<file path="config.mk">
export PLATFORM = ihp-sg13g2
export DESIGN_NAME = uart_boot_loader_flat
export DESIGN_NICKNAME = d
export VERILOG_FILES = /design/src/rtl/uart_boot_loader_pkg.sv /design/src/rtl/uart_boot_loader_if.sv /design/src/rtl/uart_boot_loader_rx_byte.sv /design/src/rtl/uart_boot_loader.sv /design/src/flat_wrapper.sv
export SDC_FILE = /design/constraint.sdc
export NUM_CORES = 1
export LEC_CHECK = 0
export BUFFER_PORTS_ARGS = -buffer_cell sg13g2_buf_2
export CORE_ASPECT_RATIO = 1.75
export CORE_MARGIN = 20
export CORE_UTILIZATION = 50
export CTS_CLUSTER_DIAMETER = 120
export CTS_CLUSTER_SIZE = 6
export DETAILED_ROUTE_END_ITERATION = 8
export GPL_ROUTABILITY_DRIVEN = 0
export HOLD_SLACK_MARGIN = 0.1
export PLACE_DENSITY = 0.8
export SYNTH_ARGS = -nofsm -noshare
export SYNTH_HDL_FRONTEND = slang
export SYNTH_SLANG_ARGS = --single-unit
</file>
<file path="constraint.sdc">
create_clock -name clk -period 3.1 [get_ports clk]
set_clock_uncertainty 0.05 [all_clocks]
set_input_delay 0.62 -clock clk [delete_from_list [all_inputs] [get_ports clk]]
set_output_delay 0.62 -clock clk [all_outputs]
set_load 0.01 [all_outputs]
</file>
<file path="src/rtl/uart_boot_loader_pkg.sv">
// Shared types and constants for the UART boot loader.
package uart_boot_loader_pkg;

  // Frame parser states (3-bit encoding)
  typedef enum logic [2:0] {
    S_LEN0 = 3'd0,
    S_LEN1 = 3'd1,
    S_DATA = 3'd2,
    S_CSUM = 3'd3,
    S_DONE = 3'd4
  } state_t;

  // Frame layout: two length bytes, then four bytes per word
  localparam int HDR_BYTES        = 2;
  localparam int BYTES_PER_WORD   = 4;

  // 12 MHz clock at 115200 baud
  localparam int DEF_CLKS_PER_BIT = 104;

endpackage

</file>
<file path="src/rtl/uart_boot_loader_if.sv">
// RAM write port driven by the boot loader until the image is loaded.
interface uart_boot_loader_if #(
  parameter int ADDR_W = 14
);
  // ram_we is a single-cycle strobe; ram_addr/ram_di are valid only while
  // ram_we is high. There is no back-pressure: the RAM must accept every
  // strobe in the cycle it is presented.
  logic [ADDR_W-1:0] ram_addr;
  logic [31:0]       ram_di;
  logic              ram_we;

  modport master (output ram_addr, ram_di, ram_we);
  modport slave  (input  ram_addr, ram_di, ram_we);
endinterface

</file>
<file path="src/rtl/uart_boot_loader_rx_byte.sv">
// 8N1 UART byte receiver: synchronizer, mid-bit sampling, stop-bit check.
module uart_rx_byte
  import uart_boot_loader_pkg::*;
#(
  parameter int CLKS_PER_BIT = DEF_CLKS_PER_BIT
) (
  input  logic       clk,
  input  logic       reset,
  input  logic       rx,
  output logic       rx_valid,
  output logic [7:0] rx_data,
  output logic       frame_err
);

  localparam int CNT_W = $clog2(CLKS_PER_BIT + 1);
  localparam int HALF  = CLKS_PER_BIT / 2;

  typedef enum logic [2:0] {
    R_IDLE, R_START, R_BITS, R_STOP, R_WAIT_HIGH
  } rx_state_t;

  rx_state_t  rstate;
  logic       s1, s2, s3;
  logic [CNT_W-1:0] cnt;
  logic [2:0] bit_idx;
  logic [7:0] shreg;

  // Two-flop synchronizer plus one delayed copy for falling-edge detection
  always_ff @(posedge clk) begin
    if (reset) begin
      s1 <= 1'b1;
      s2 <= 1'b1;
      s3 <= 1'b1;
    end else begin
      s1 <= rx;
      s2 <= s1;
      s3 <= s2;
    end
  end

  // Bit timing and character assembly; strobes are one cycle wide
  always_ff @(posedge clk) begin
    if (reset) begin
      rstate    <= R_IDLE;
      cnt       <= '0;
      bit_idx   <= '0;
      shreg     <= '0;
      rx_valid  <= 1'b0;
      rx_data   <= '0;
      frame_err <= 1'b0;
    end else begin
      rx_valid  <= 1'b0;
      frame_err <= 1'b0;
      case (rstate)
        R_IDLE: begin
          cnt <= '0;
          if (s3 && !s2) rstate <= R_START;
        end
        R_START: begin
          if (cnt == CNT_W'(HALF - 1)) begin
            cnt     <= '0;
            bit_idx <= '0;
            // Line back high at mid start bit: treat as a glitch
            rstate  <= s2 ? R_IDLE : R_BITS;
          end else begin
            cnt <= cnt + CNT_W'(1);
          end
        end
        R_BITS: begin
          if (cnt == CNT_W'(CLKS_PER_BIT - 1)) begin
            cnt   <= '0;
            shreg <= {s2, shreg[7:1]};
            if (bit_idx == 3'd7) rstate <= R_STOP;
            else bit_idx <= bit_idx + 3'd1;
          end else begin
            cnt <= cnt + CNT_W'(1);
          end
        end
        R_STOP: begin
          if (cnt == CNT_W'(CLKS_PER_BIT - 1)) begin
            cnt <= '0;
            if (s2) begin
              rx_valid <= 1'b1;
              rx_data  <= shreg;
              rstate   <= R_IDLE;
            end else begin
              frame_err <= 1'b1;
              rstate    <= R_WAIT_HIGH;
            end
          end else begin
            cnt <= cnt + CNT_W'(1);
          end
        end
        R_WAIT_HIGH: begin
          if (s2) rstate <= R_IDLE;
        end
        default: rstate <= R_IDLE;
      endcase
    end
  end

endmodule

</file>
<file path="src/rtl/uart_boot_loader.sv">
// Receives a length/data/checksum frame over UART and writes it to RAM.
module uart_boot_loader
  import uart_boot_loader_pkg::*;
#(
  parameter int CLKS_PER_BIT = DEF_CLKS_PER_BIT,
  parameter int ADDR_W       = 14,
  parameter int MAX_WORDS    = 16384,
  parameter int TIMEOUT_CLKS = 1200000
) (
  input  logic                clk,
  input  logic                reset,
  input  logic                uart_rx,
  uart_boot_loader_if.master  ram,
  output logic                boot,
  output logic                busy,
  output logic                err,
  output state_t              state
);

  localparam int TMO_W = $clog2(TIMEOUT_CLKS + 1);

  logic             rx_valid;
  logic [7:0]       rx_data;
  logic             frame_err;

  logic [15:0]      len;
  logic [7:0]       csum;
  logic [ADDR_W-1:0] word_idx;
  logic [1:0]       lane;
  logic [23:0]      shreg;
  logic [ADDR_W-1:0] addr_q;
  logic [31:0]      di_q;
  logic             we_q;
  logic [TMO_W-1:0] tmo_cnt;
  logic             tmo_hit;
  logic             abort;
  logic [15:0]      len_full;
  logic             last_word;

  uart_rx_byte #(.CLKS_PER_BIT(CLKS_PER_BIT)) u_rx (
    .clk       (clk),
    .reset     (reset),
    .rx        (uart_rx),
    .rx_valid  (rx_valid),
    .rx_data   (rx_data),
    .frame_err (frame_err)
  );

  assign busy      = (state == S_LEN1) || (state == S_DATA) || (state == S_CSUM);
  assign tmo_hit   = (tmo_cnt == TMO_W'(TIMEOUT_CLKS - 1));
  // A received byte always takes precedence over a timeout in the same cycle
  assign abort     = busy && !rx_valid && (frame_err || tmo_hit);
  assign len_full  = {rx_data, len[7:0]};
  assign last_word = (17'(word_idx) + 17'd1) == 17'(len);

  assign ram.ram_addr = addr_q;
  assign ram.ram_di   = di_q;
  assign ram.ram_we   = we_q;

  // Frame parser, word assembler, checksum and inter-byte timeout
  always_ff @(posedge clk) begin
    if (reset) begin
      state    <= S_LEN0;
      len      <= '0;
      csum     <= '0;
      word_idx <= '0;
      lane     <= '0;
      shreg    <= '0;
      addr_q   <= '0;
      di_q     <= '0;
      we_q     <= 1'b0;
      boot     <= 1'b0;
      err      <= 1'b0;
      tmo_cnt  <= '0;
    end else begin
      we_q <= 1'b0;
      if (busy && !rx_valid) tmo_cnt <= tmo_cnt + TMO_W'(1);
      else tmo_cnt <= '0;

      if (abort) begin
        err   <= 1'b1;
        state <= S_LEN0;
      end else begin
        case (state)
          S_LEN0: begin
            word_idx <= '0;
            lane     <= '0;
            if (rx_valid) begin
              len[7:0] <= rx_data;
              csum     <= rx_data;
              err      <= 1'b0;
              state    <= S_LEN1;
            end
          end
          S_LEN1: begin
            if (rx_valid) begin
              len[15:8] <= rx_data;
              csum      <= csum + rx_data;
              if (17'(len_full) > 17'(MAX_WORDS)) begin
                err   <= 1'b1;
                state <= S_LEN0;
              end else if (len_full == 16'd0) begin
                state <= S_CSUM;
              end else begin
                state <= S_DATA;
              end
            end
          end
          S_DATA: begin
            if (rx_valid) begin
              csum <= csum + rx_data;
              case (lane)
                2'd0: shreg[7:0]   <= rx_data;
                2'd1: shreg[15:8]  <= rx_data;
                2'd2: shreg[23:16] <= rx_data;
                default: begin
                  we_q     <= 1'b1;
                  addr_q   <= word_idx;
                  di_q     <= {rx_data, shreg};
                  word_idx <= word_idx + ADDR_W'(1);
                  if (last_word) state <= S_CSUM;
                end
              endcase
              lane <= (lane == 2'(BYTES_PER_WORD - 1)) ? 2'd0 : lane + 2'd1;
            end
          end
          S_CSUM: begin
            if (rx_valid) begin
              if (rx_data == csum) begin
                boot  <= 1'b1;
                state <= S_DONE;
              end else begin
                err   <= 1'b1;
                state <= S_LEN0;
              end
            end
          end
          S_DONE: boot <= 1'b1;
          default: state <= S_LEN0;
        endcase
      end
    end
  end

endmodule

</file>
<file path="src/flat_wrapper.sv">
// flat-port wrapper written by rule: the top's interface ports become plain ports
module uart_boot_loader_flat import uart_boot_loader_pkg::*;
#(
  parameter int CLKS_PER_BIT = DEF_CLKS_PER_BIT,
  parameter int ADDR_W       = 14,
  parameter int MAX_WORDS    = 16384,
  parameter int TIMEOUT_CLKS = 1200000
)
  (clk, reset, uart_rx, boot, busy, err, state, ram_ram_addr, ram_ram_di, ram_ram_we);
  uart_boot_loader_if #(.ADDR_W(ADDR_W)) ram_i ();
  input  logic clk;
  input  logic reset;
  input  logic uart_rx;
  output logic boot;
  output logic busy;
  output logic err;
  output state_t state;
  output wire logic [$bits(ram_i.ram_addr)-1:0] ram_ram_addr;
  output wire logic [$bits(ram_i.ram_di)-1:0] ram_ram_di;
  output wire logic [$bits(ram_i.ram_we)-1:0] ram_ram_we;
  assign ram_ram_addr = ram_i.ram_addr;
  assign ram_ram_di = ram_i.ram_di;
  assign ram_ram_we = ram_i.ram_we;
  uart_boot_loader #(.CLKS_PER_BIT(CLKS_PER_BIT), .ADDR_W(ADDR_W), .MAX_WORDS(MAX_WORDS), .TIMEOUT_CLKS(TIMEOUT_CLKS)) u_core (.clk(clk), .reset(reset), .uart_rx(uart_rx), .ram(ram_i), .boot(boot), .busy(busy), .err(err), .state(state));
endmodule
</file>
; ---- Word level (Yosys, flattened, before mapping)
; Cells that the tools add are included.
[op_classes]
add_sub_neg = 7
n_lt_le_gt_ge = 1
eq_ne = 37
muxes = 48
n_bitwise = 8
reduce_logical = 41
[ops]
columns = cell, n
row1 = $mux 3, 18
row2 = $reduce_and 4->1, 8
row3 = $pmux 3 s5, 2
row4 = $mux 14, 2
row5 = $pmux 14 s2, 1
row6 = $ne 2x2->1 const B, 13
row7 = $add 21x1->21 const B, 1
row8 = $eq 21x21->1 const B, 1
row9 = $pmux 7 s3, 1
row10 = $eq 17x16->1, 1
row11 = $gt 16x15->1 const B, 1
row12 = $logic_not 16->1, 1
row13 = $mux 8, 2
row14 = $pmux 8 s2, 1
row15 = $add 14x1->15 const B, 1
row16 = $ne 3x2->1 const B, 5
row17 = $add 14x1->14 const B, 1
row18 = $mux 7, 2
row19 = $eq 3x2->1 const B, 4
row20 = $mux 1, 12
row21 = $reduce_and 3->1, 4
row22 = $reduce_and 6->1, 2
row23 = $eq 3x3->1 const B, 3
row24 = $add 8x8->8, 1
row25 = 29 further kinds, 54
[totals]
register_bits = 171
input_bits = 3
out_inout_bits = 53
wordCells = 167

; ---- Depth between registers and ports, before layout
; Gate-level depths: netlist of run 1.
[logic_depth]
word_depth = 7
mapped_depth = 10
mapped_depth_nobuf = 7

; ---- By module
; A second synthesis of run 1 with hierarchy kept.
[hier_totals]
hier_cells = 1041
area_unflattened_um2 = 16425.1
[by_module_without_submodules]
columns = mod, n_inst, cells_per_inst, area_per_inst_um2, seq_area_each_um2
row1 = uart_boot_loader, 1, 865, 13389.7, 6711.5
row2 = uart_rx_byte, 1, 176, 3035.4, 1665.6

; ---- Worst setup path after synthesis of run 1
; Ideal clock, no wire load.
[synth_timing]
path_kind = reg-to-reg
startpoint = reg u_core.word_idx[6]
endpoint = reg u_core.state[0]
setup_time_ns = 0.127
t_arrival_ns = 1.300
t_required_ns = 2.923
slack_ns = 1.623
stages_incl_launch_ff = 9
n_path_buf = 1
synth_period_minus_slack_ns = 1.477
cell_sequence = dfrbpq_1 -> buf_16 -> nand4_1 -> nor2_2 -> nand3_1 -> xnor2_1 -> nor4_2 -> nand4_1 -> o21ai_1
[synth_between]
elab_chain_cells = 4
[synth_lines]
columns = item, line
row1 = from (decl), uart_boot_loader.sv:28  ; logic [ADDR_W-1:0] word_idx;
row2 = from (signal assigned), uart_boot_loader.sv:120  ; word_idx <= word_idx + ADDR_W'(1);
row3 = $add 14x1->15, uart_boot_loader.sv:54  ; assign last_word = (17'(word_idx) + 17'd1) == 17'(len);
row4 = $eq 17x16->1, uart_boot_loader.sv:54
row5 = $ne 2x1->1 (no line), n/a
row6 = $reduce_and 7->1 (no line), n/a
row7 = to (signal assigned), uart_boot_loader.sv:63  ; state <= S_LEN0;
row8 = to (signal assigned), uart_boot_loader.sv:82  ; state <= S_LEN0;
row9 = to (signal assigned), uart_boot_loader.sv:92  ; state <= S_LEN1;
row10 = to (decl), uart_boot_loader.sv:17  ; output state_t state
; No other way between the ends.
; A chain may end at the register's enable or synchronous reset.

; ---- Worst setup path in the final report of run 1
[layout_timing]
startpoint = reg u_core.state[0]
endpoint = reg u_core.di_q[22] (netlist: u_core.ram.ram_di[22])
[layout_between]
elab_chain_cells = 7
elab_cells_between_ends = 9
cone_classes = eq/ne: 3 / bitwise: 1 / reduce/logical: 5
[layout_lines]
columns = item, line
row1 = $eq 3x1->1 / $eq 3x2->1 (equally long branches), "uart_boot_loader.sv:49, uart_boot_loader.sv:84"
row2 = $logic_or 1x1->1 (2 in series), uart_boot_loader.sv:49  ; assign busy = (state == S_LEN1) || (state == S_DATA) || (state == S_CSUM);
row3 = $logic_and 1x1->1 (2 in series), uart_boot_loader.sv:52  ; assign abort = busy && !rx_valid && (frame_err || tmo_hit);
row4 = $not 1->1 (no line), n/a
row5 = $reduce_and 4->1 (no line) (*), n/a
row6 = to (signal assigned), uart_boot_loader.sv:119  ; di_q <= {rx_data, shreg};
row7 = to (decl), uart_boot_loader.sv:32  ; logic [31:0] di_q;
; Mark *: on every way between the ends. The rest lies on a longest branch, timed or not.

==> results of run 1 <==
flip-flops by register name (all words and copies together) (netlist names), 7 cells and up:
| name | flops |
|---|---|
| u_core.csum | 8 |
| u_core.len | 16 |
| u_core.ram.ram_addr | 14 |
| u_core.ram.ram_di | 32 |
| u_core.shreg | 24 |
| u_core.tmo_cnt | 21 |
| u_core.u_rx.cnt | 7 |
| u_core.u_rx.rx_data | 8 |
| u_core.u_rx.shreg | 8 |
| u_core.word_idx | 14 |
area by class of cell:
type	instances	area, µm²
multi-input combinational	776	7010
timing repair buffer	129	1040
clock inverter	11	59.9
clock buffer	49	1500
inverter	23	125
fill	1737	12700
sequential	171	8380
tie	171	1240
kinds of logic after synthesis:
kind of cell / Yosys count / synth area share, %
AO/OA/AOI/OAI: 215 / 12.4
XOR/XNOR: 42 / 3.70
buffers and inverters: 124 / 6.48
flip-flops: 171 / 50.9
multiplexers: 4 / 0.441
other: 1 / 0.0441
AND/OR/NAND/NOR: 515 / 26.0
per-stage QoR:
| step | util [%] | power (mW) |
|---|---|---|
| final | 60.4 | 5.36 |
| after global routing | 60.4 | 5.49 |
| after CTS | 60.4 | 5.38 |
| after detailed placement | 55.5 | 3.12 |
| after global placement | 55.5 | 3.12 |
| after floorplan | - | 3.10 |
layout by cell type, fill, tap and decap left out, drive strengths merged:
cell type | Yosys | routed
nor2 | 90 | 90
mux2 | 4 | 4
or4 | 2 | 2
a21o | 8 | 8
nand2 | 254 | 254
nor3 | 25 | 25
a221oi | 8 | 8
inv | 23 | 34
a22oi | 13 | 13
and3 | 6 | 6
nor2b | 9 | 9
nand4 | 17 | 17
nand2b | 12 | 12
nand3 | 23 | 23
nor4 | 18 | 18
tiehi | 1 | 171
dfrbpq | 171 | 171
a21oi | 143 | 143
and2 | 22 | 22
buf | 101 | 178
o21ai | 43 | 43
or3 | 7 | 7
xor2 | 22 | 22
or2 | 21 | 21
xnor2 | 20 | 20
nand3b | 5 | 5
and4 | 4 | 4
worst paths after layout:
| check | slack [ps] | end | startpoint |
|---|---|---|---|
| setup / recovery | 1300 | u_core.ram.ram_di[22] | u_core.state[0] |
| hold / removal | 230 | u_core.u_rx.s2 | u_core.u_rx.s1 |
| setup reg to reg | 1300 | u_core.ram.ram_di[22] | u_core.state[0] |
| hold reg to reg | 230 | u_core.u_rx.s2 | u_core.u_rx.s1 |
layer usage:
layer	GRT usage (%)	wire length [µm]	share of wire, %	vias up
Metal1	-	-	-	4029
Metal2	22.5	15900	56	3335
Metal3	10.4	10600	37	265
Metal4	0.321	1800	6.3	4
Metal5	0	23	0.081	-
power by group through the flow:
stage / Combinational (mW) / Clock, mW / Sequential, mW
after global placement: 0.0887 / 0 / 3.03
after global routing: 0.109 / 2.38 / 3.00
final: 0.0948 / 2.26 / 3.00
after floorplan: 0.0742 / 0 / 3.02
after CTS: 0.0907 / 2.29 / 3.00
after detailed placement: 0.0901 / 0 / 3.03
==> results.sh, run 1 <==
export IMPL_period_share_pct=58.2
export IMPL_cts_resized=0
export IMPL_final_nets=1324
export IMPL_cp_max_fo=8
export IMPL_rows=62
export IMPL_cts_htree_levels=5
export IMPL_die_w_um=177
export IMPL_clk_insertion_delay_late_ps=380
export IMPL_clkSinkCount=171
export IMPL_p_int_mw=4.56
export IMPL_wl_per_cell_um=21.3
export IMPL_final_area_um2=19400
export IMPL_grt_ovfl_total=0
export IMPL_grt_max_degree=17
export IMPL_drtIter0Drc=415
export IMPL_tns_ps=0
export IMPL_cts_tree="built"
export IMPL_powerDensity_nw_per_um2=277
export IMPL_cts_buffers=49
export IMPL_grt_antenna_before_repair=0
export IMPL_drv_cap=0
export IMPL_p_clk_share_pct=42.2
export IMPL_root_buffer="buf_8"
export IMPL_min_path_cells=1
export IMPL_status="finished, violations left"
export IMPL_worstMarginPinSlew_ps=429
export IMPL_crit_top_cell="buf_1"
export IMPL_fanout_violations=1
export IMPL_crit_family="simple AND/OR/NAND/NOR gates"
export IMPL_required_ps=3280
export IMPL_synth_seq_cells=171
export IMPL_irDropWorstVdd_v=0.00655
export IMPL_grt_pass1_wl_um=46000
export IMPL_arrival_ps=1990
export IMPL_netlist_top_cells_area="dfrbpq_1, nand2_1, a21oi_1, nor2_1, buf_1"
export IMPL_taps=0
export IMPL_synth_commonest_cells="nand2_1, dfrbpq_1, a21oi_1, nor2_1, buf_1"
export IMPL_hold_buffers=0
export IMPL_pwr_share_comb_pct=1.8
export IMPL_synth_cell_types=36
export IMPL_ys_flop_type="dfrbpq_1"
export IMPL_fmax_ghz=0.554
export IMPL_antenna_cells=0
export IMPL_rsz0062_at_grt="no"
export IMPL_p_leak_nw=879
export IMPL_postPlaceCellArea_um2=17800
export IMPL_period_needed_ps=1800
export IMPL_placed_cells=1270
export IMPL_die_area_um2=49600
export IMPL_track_usage_pct=7.91
export IMPL_antenna_left=0
export IMPL_clk_pin_slew_worst_paths_ps=30
export IMPL_seqPwrFrac_pct=56.0
export IMPL_p_sw_mw=0.796
export IMPL_initial_core_util_pct=51.3
export IMPL_yosysMostFrequentCell="nand2_1"
export IMPL_critPathKind="flip-flop to flip-flop"
export IMPL_via_per_inst=5.74
export IMPL_area_growth_pct=17.6
export IMPL_ios=56
export IMPL_r2r_cells=8
export IMPL_slowest_stage="nor2_1"
export IMPL_swShare_pct=14.8
export IMPL_core_um2=32100
export IMPL_slowest_delay_ps=300
export IMPL_setup_ws_ps=1300
export IMPL_cp_buffers_inverters=3
export IMPL_maxSlewViolCount=0
export IMPL_port_buffers=55
export IMPL_hold_violations=0
export IMPL_finalSetupViolCount=0
export IMPL_slew_headroom_pct=82.9
export IMPL_timing_hold_ws_ps=232
export IMPL_avgSynthCellArea_um2=15.4
export IMPL_syn_area_um2=16500
export IMPL_syn_instance_count=1072
export IMPL_firstDrtPassIters=7
export IMPL_cts_setup_buffers=0
export IMPL_violations="max-fanout violations"
export IMPL_vias=7633
export IMPL_post_dp_hpwl_um=21400
export IMPL_critPathCaptureType="flip-flop"
export IMPL_drive_gt1_share_pct=8.50
export IMPL_synth_largest_area_cell="dfrbpq_1"
export IMPL_place_ws_ps=1220
export IMPL_yosysTopAreaCellShare_pct=50.9
export IMPL_crit_chain="nor2_1, nand3_1, nor2_1, buf_1, buf_1, buf_1, nand2_1, a21oi_1"
export IMPL_routed_wl_um=28300
export IMPL_grt_pass1_vias=7348
export IMPL_fin_cells=1330
export IMPL_startpoint_type="flip-flop"
export IMPL_crit_cells=8
export IMPL_yosysWarnings=1
export IMPL_synth_seq_area_share_pct=50.9
export IMPL_drc=0
export IMPL_cts_max_path_buffers=3
export IMPL_die_h_um=280
export IMPL_hold_path_class="flip-flop to flip-flop"
(Power assumes the default switching activity.)
==> run 2: changes to the inputs <==
--- a/config.mk
+++ b/config.mk
@@ -14,7 +14,7 @@
 export DETAILED_ROUTE_END_ITERATION = 8
 export GPL_ROUTABILITY_DRIVEN = 0
 export HOLD_SLACK_MARGIN = 0.1
-export PLACE_DENSITY = 0.8
+export PLACE_DENSITY = 0.82
 export SYNTH_ARGS = -nofsm -noshare
 export SYNTH_HDL_FRONTEND = slang
 export SYNTH_SLANG_ARGS = --single-unit
==> constraint.sdc (replaced) <==
create_clock -name clk -period 1.5 [get_ports clk]
set_clock_uncertainty 0.05 [all_clocks]
set_input_delay 0.3 -clock clk [delete_from_list [all_inputs] [get_ports clk]]
set_output_delay 0.3 -clock clk [all_outputs]
set_load 0.01 [all_outputs]
==> results.sh, run 2 (synthesized netlist as in run 1, its figures left out) <==
export IMPL_wl_per_cell_um=21.7
export IMPL_drtIter0Drc=543
export IMPL_rows=62
export IMPL_swShare_pct=14.8
export IMPL_grt_max_degree=17
export IMPL_power_total_mw=11.1
export IMPL_drive_gt1_share_pct=10.8
export IMPL_num_fill_cells=1667
export IMPL_p_int_mw=9.44
export IMPL_period_needed_ps=1450
export IMPL_maxSlewViolCount=0
export IMPL_postPlaceCellArea_um2=18200
export IMPL_fin_util_pct=62.4
export IMPL_arrival_ps=1640
export IMPL_worstMarginPinSlew_ps=319
export IMPL_highest_layer="Metal5"
export IMPL_wl_metal2_um=17600
export IMPL_pwr_share_comb_pct=2.0
export IMPL_vias=7961
export IMPL_grt_ovfl_total=0
export IMPL_period_share_pct=96.5
export IMPL_timing_hold_ws_ps=235
export IMPL_taps=0
export IMPL_root_buffer="buf_8"
export IMPL_metal4_length_um=2050
export IMPL_r2r_cells=9
export IMPL_final_area_um2=20000
export IMPL_antenna_left=0
export IMPL_slew_headroom_pct=87.3
export IMPL_regToRegEndpoint="u_core.u_rx.rstate[0]"
export IMPL_firstDrtPassIters=4
export IMPL_track_usage_pct=8.35
export IMPL_hold_path_class="flip-flop to flip-flop"
export IMPL_die_h_um=280
export IMPL_setup_ws_ps=53.0
export IMPL_ios=56
export IMPL_largest_register_ff_count=32
export IMPL_p_clk_share_pct=42.0
export IMPL_fin_cells=1397
export IMPL_die_w_um=177
export IMPL_placed_cells=1326
export IMPL_cts_buffers=49
export IMPL_grt_antenna_before_repair=0
export IMPL_clk_pin_slew_worst_paths_ps=30
export IMPL_irDropWorstVdd_v=0.00692
export IMPL_drc=0
export IMPL_p_leak_nw=850
export IMPL_via_per_inst=5.70
export IMPL_reg2reg_from="u_core.u_rx.cnt[1]"
export IMPL_cts_tree="built"
export IMPL_core_um2=32100
export IMPL_crit_end="u_core.u_rx.rstate[0]"
export IMPL_place_ws_ps=-28.9
export IMPL_antenna_cells=0
export IMPL_required_ps=1690
export IMPL_slowest_stage="nor4_2"
export IMPL_startpoint="u_core.u_rx.cnt[1]"
export IMPL_die_area_um2=49600
export IMPL_post_dp_hpwl_um=22900
export IMPL_clk_insertion_delay_late_ps=370
export IMPL_grt_pass1_wl_um=48400
export IMPL_powerDensity_nw_per_um2=554
export IMPL_cp_max_fo=4
export IMPL_clkSinkCount=171
export IMPL_final_nets=1391
export IMPL_final_cell_mix="nand2_1, tiehi, dfrbpq_1, a21oi_1, buf_1"
export IMPL_p_sw_mw=1.64
export IMPL_final_common_cell="nand2_1"
export IMPL_wl_metal3_um=10700
export IMPL_area_growth_pct=21.6
export IMPL_finalSetupViolCount=0
export IMPL_startpoint_type="flip-flop"
export IMPL_hold_violations=0
export IMPL_reg2reg_slack_ps=50
export IMPL_critPathCaptureType="flip-flop"
export IMPL_cts_max_path_buffers=3
export IMPL_status="finished, violations left"
export IMPL_seqPwrFrac_pct=56.0
export IMPL_fanout_violations=1
export IMPL_slowest_delay_ps=230
export IMPL_crit_top_cell="nor2_1"
export IMPL_fmax_ghz=0.691
export IMPL_drv_cap=0
export IMPL_grt_pass1_vias=7679
export IMPL_rsz0062_at_grt="yes"
export IMPL_critPathKind="flip-flop to flip-flop"
export IMPL_violations="max-fanout violations"
export IMPL_crit_chain="nand2_1, nor4_2, buf_1, nor2_1, nor2_1, nand3_1, buf_4, mux2_1, and2_1"
export IMPL_cts_htree_levels=5
export IMPL_routed_wl_um=30400
export IMPL_port_buffers=55
export IMPL_tns_ps=0
export IMPL_initial_core_util_pct=51.3
run 2: changes by cell type in the layout (fill, tap and decap cells not counted), moves of 2 or more:
cell	previous run	this run
buf_2	55	73
and3_1	6	4
nor2_1	89	87
nor2_2	1	3
dlygate4sd3_1	0	2
nor4_2	5	9
and3_2	0	2
buf_4	0	9
buf_1	74	112
nor4_1	13	9
run 2: worst min path at each step:
stage / from / endpoint / slack (ps) / depth (start not counted)
floorplan: u_core.u_rx.bit_idx[2] / u_core.u_rx.bit_idx[2] / 210 / 2
global placement: u_core.u_rx.s1 / u_core.u_rx.s2 / 220 / 1
detailed placement: u_core.u_rx.s1 / u_core.u_rx.s2 / 220 / 1
CTS: u_core.u_rx.s1 / u_core.u_rx.s2 / 230 / 1
global route: u_core.u_rx.s1 / u_core.u_rx.s2 / 250 / 1
finish: u_core.u_rx.bit_idx[2] / u_core.u_rx.bit_idx[2] / 240 / 2
run 2: per-layer routing:
layer   track usage (%)  vias to the layer above
Metal5                0                        -
Metal4            0.652                        5
Metal2             24.1                     3485
Metal1                -                     4167
Metal3             10.4                      304
run 2: worst max-delay path: cells and delay by family (launching register included):
kind	cells	cell delay (ps)
buffers and inverters	2	250
flip-flops	1	210
multiplexers	1	130
AND/OR/NAND/NOR	6	690
run 2: timing repair:
action	in CTS	in global routing
resized for setup	3	21
hold buffers	2	0
setup endpoints to repair	3	30
pin swaps	1	10
setup buffers	1	8
endpoints found under the hold margin	3	0
run 2: final cells by class:
cell class                 count  area (µm²)  area share [%]
clock inverter                11        59.9           0.299
tie                          171        1240            6.20
multi-input combinational    776        7070            35.3
clock buffer                  49        1500            7.52
sequential                   171        8380            41.9
inverter                      23         125           0.626
timing repair buffer         196        1640            8.19
run 2: power groups by stage:
| stage | Clock (mW) | Combinational, mW | Sequential [mW] |
|---|---|---|---|
| floorplan | 0 | 0.153 | 6.25 |
| global placement | 0 | 0.188 | 6.26 |
| detailed placement | 0 | 0.193 | 6.26 |
| CTS | 4.70 | 0.197 | 6.20 |
| global route | 4.90 | 0.251 | 6.20 |
| finish | 4.66 | 0.220 | 6.21 |
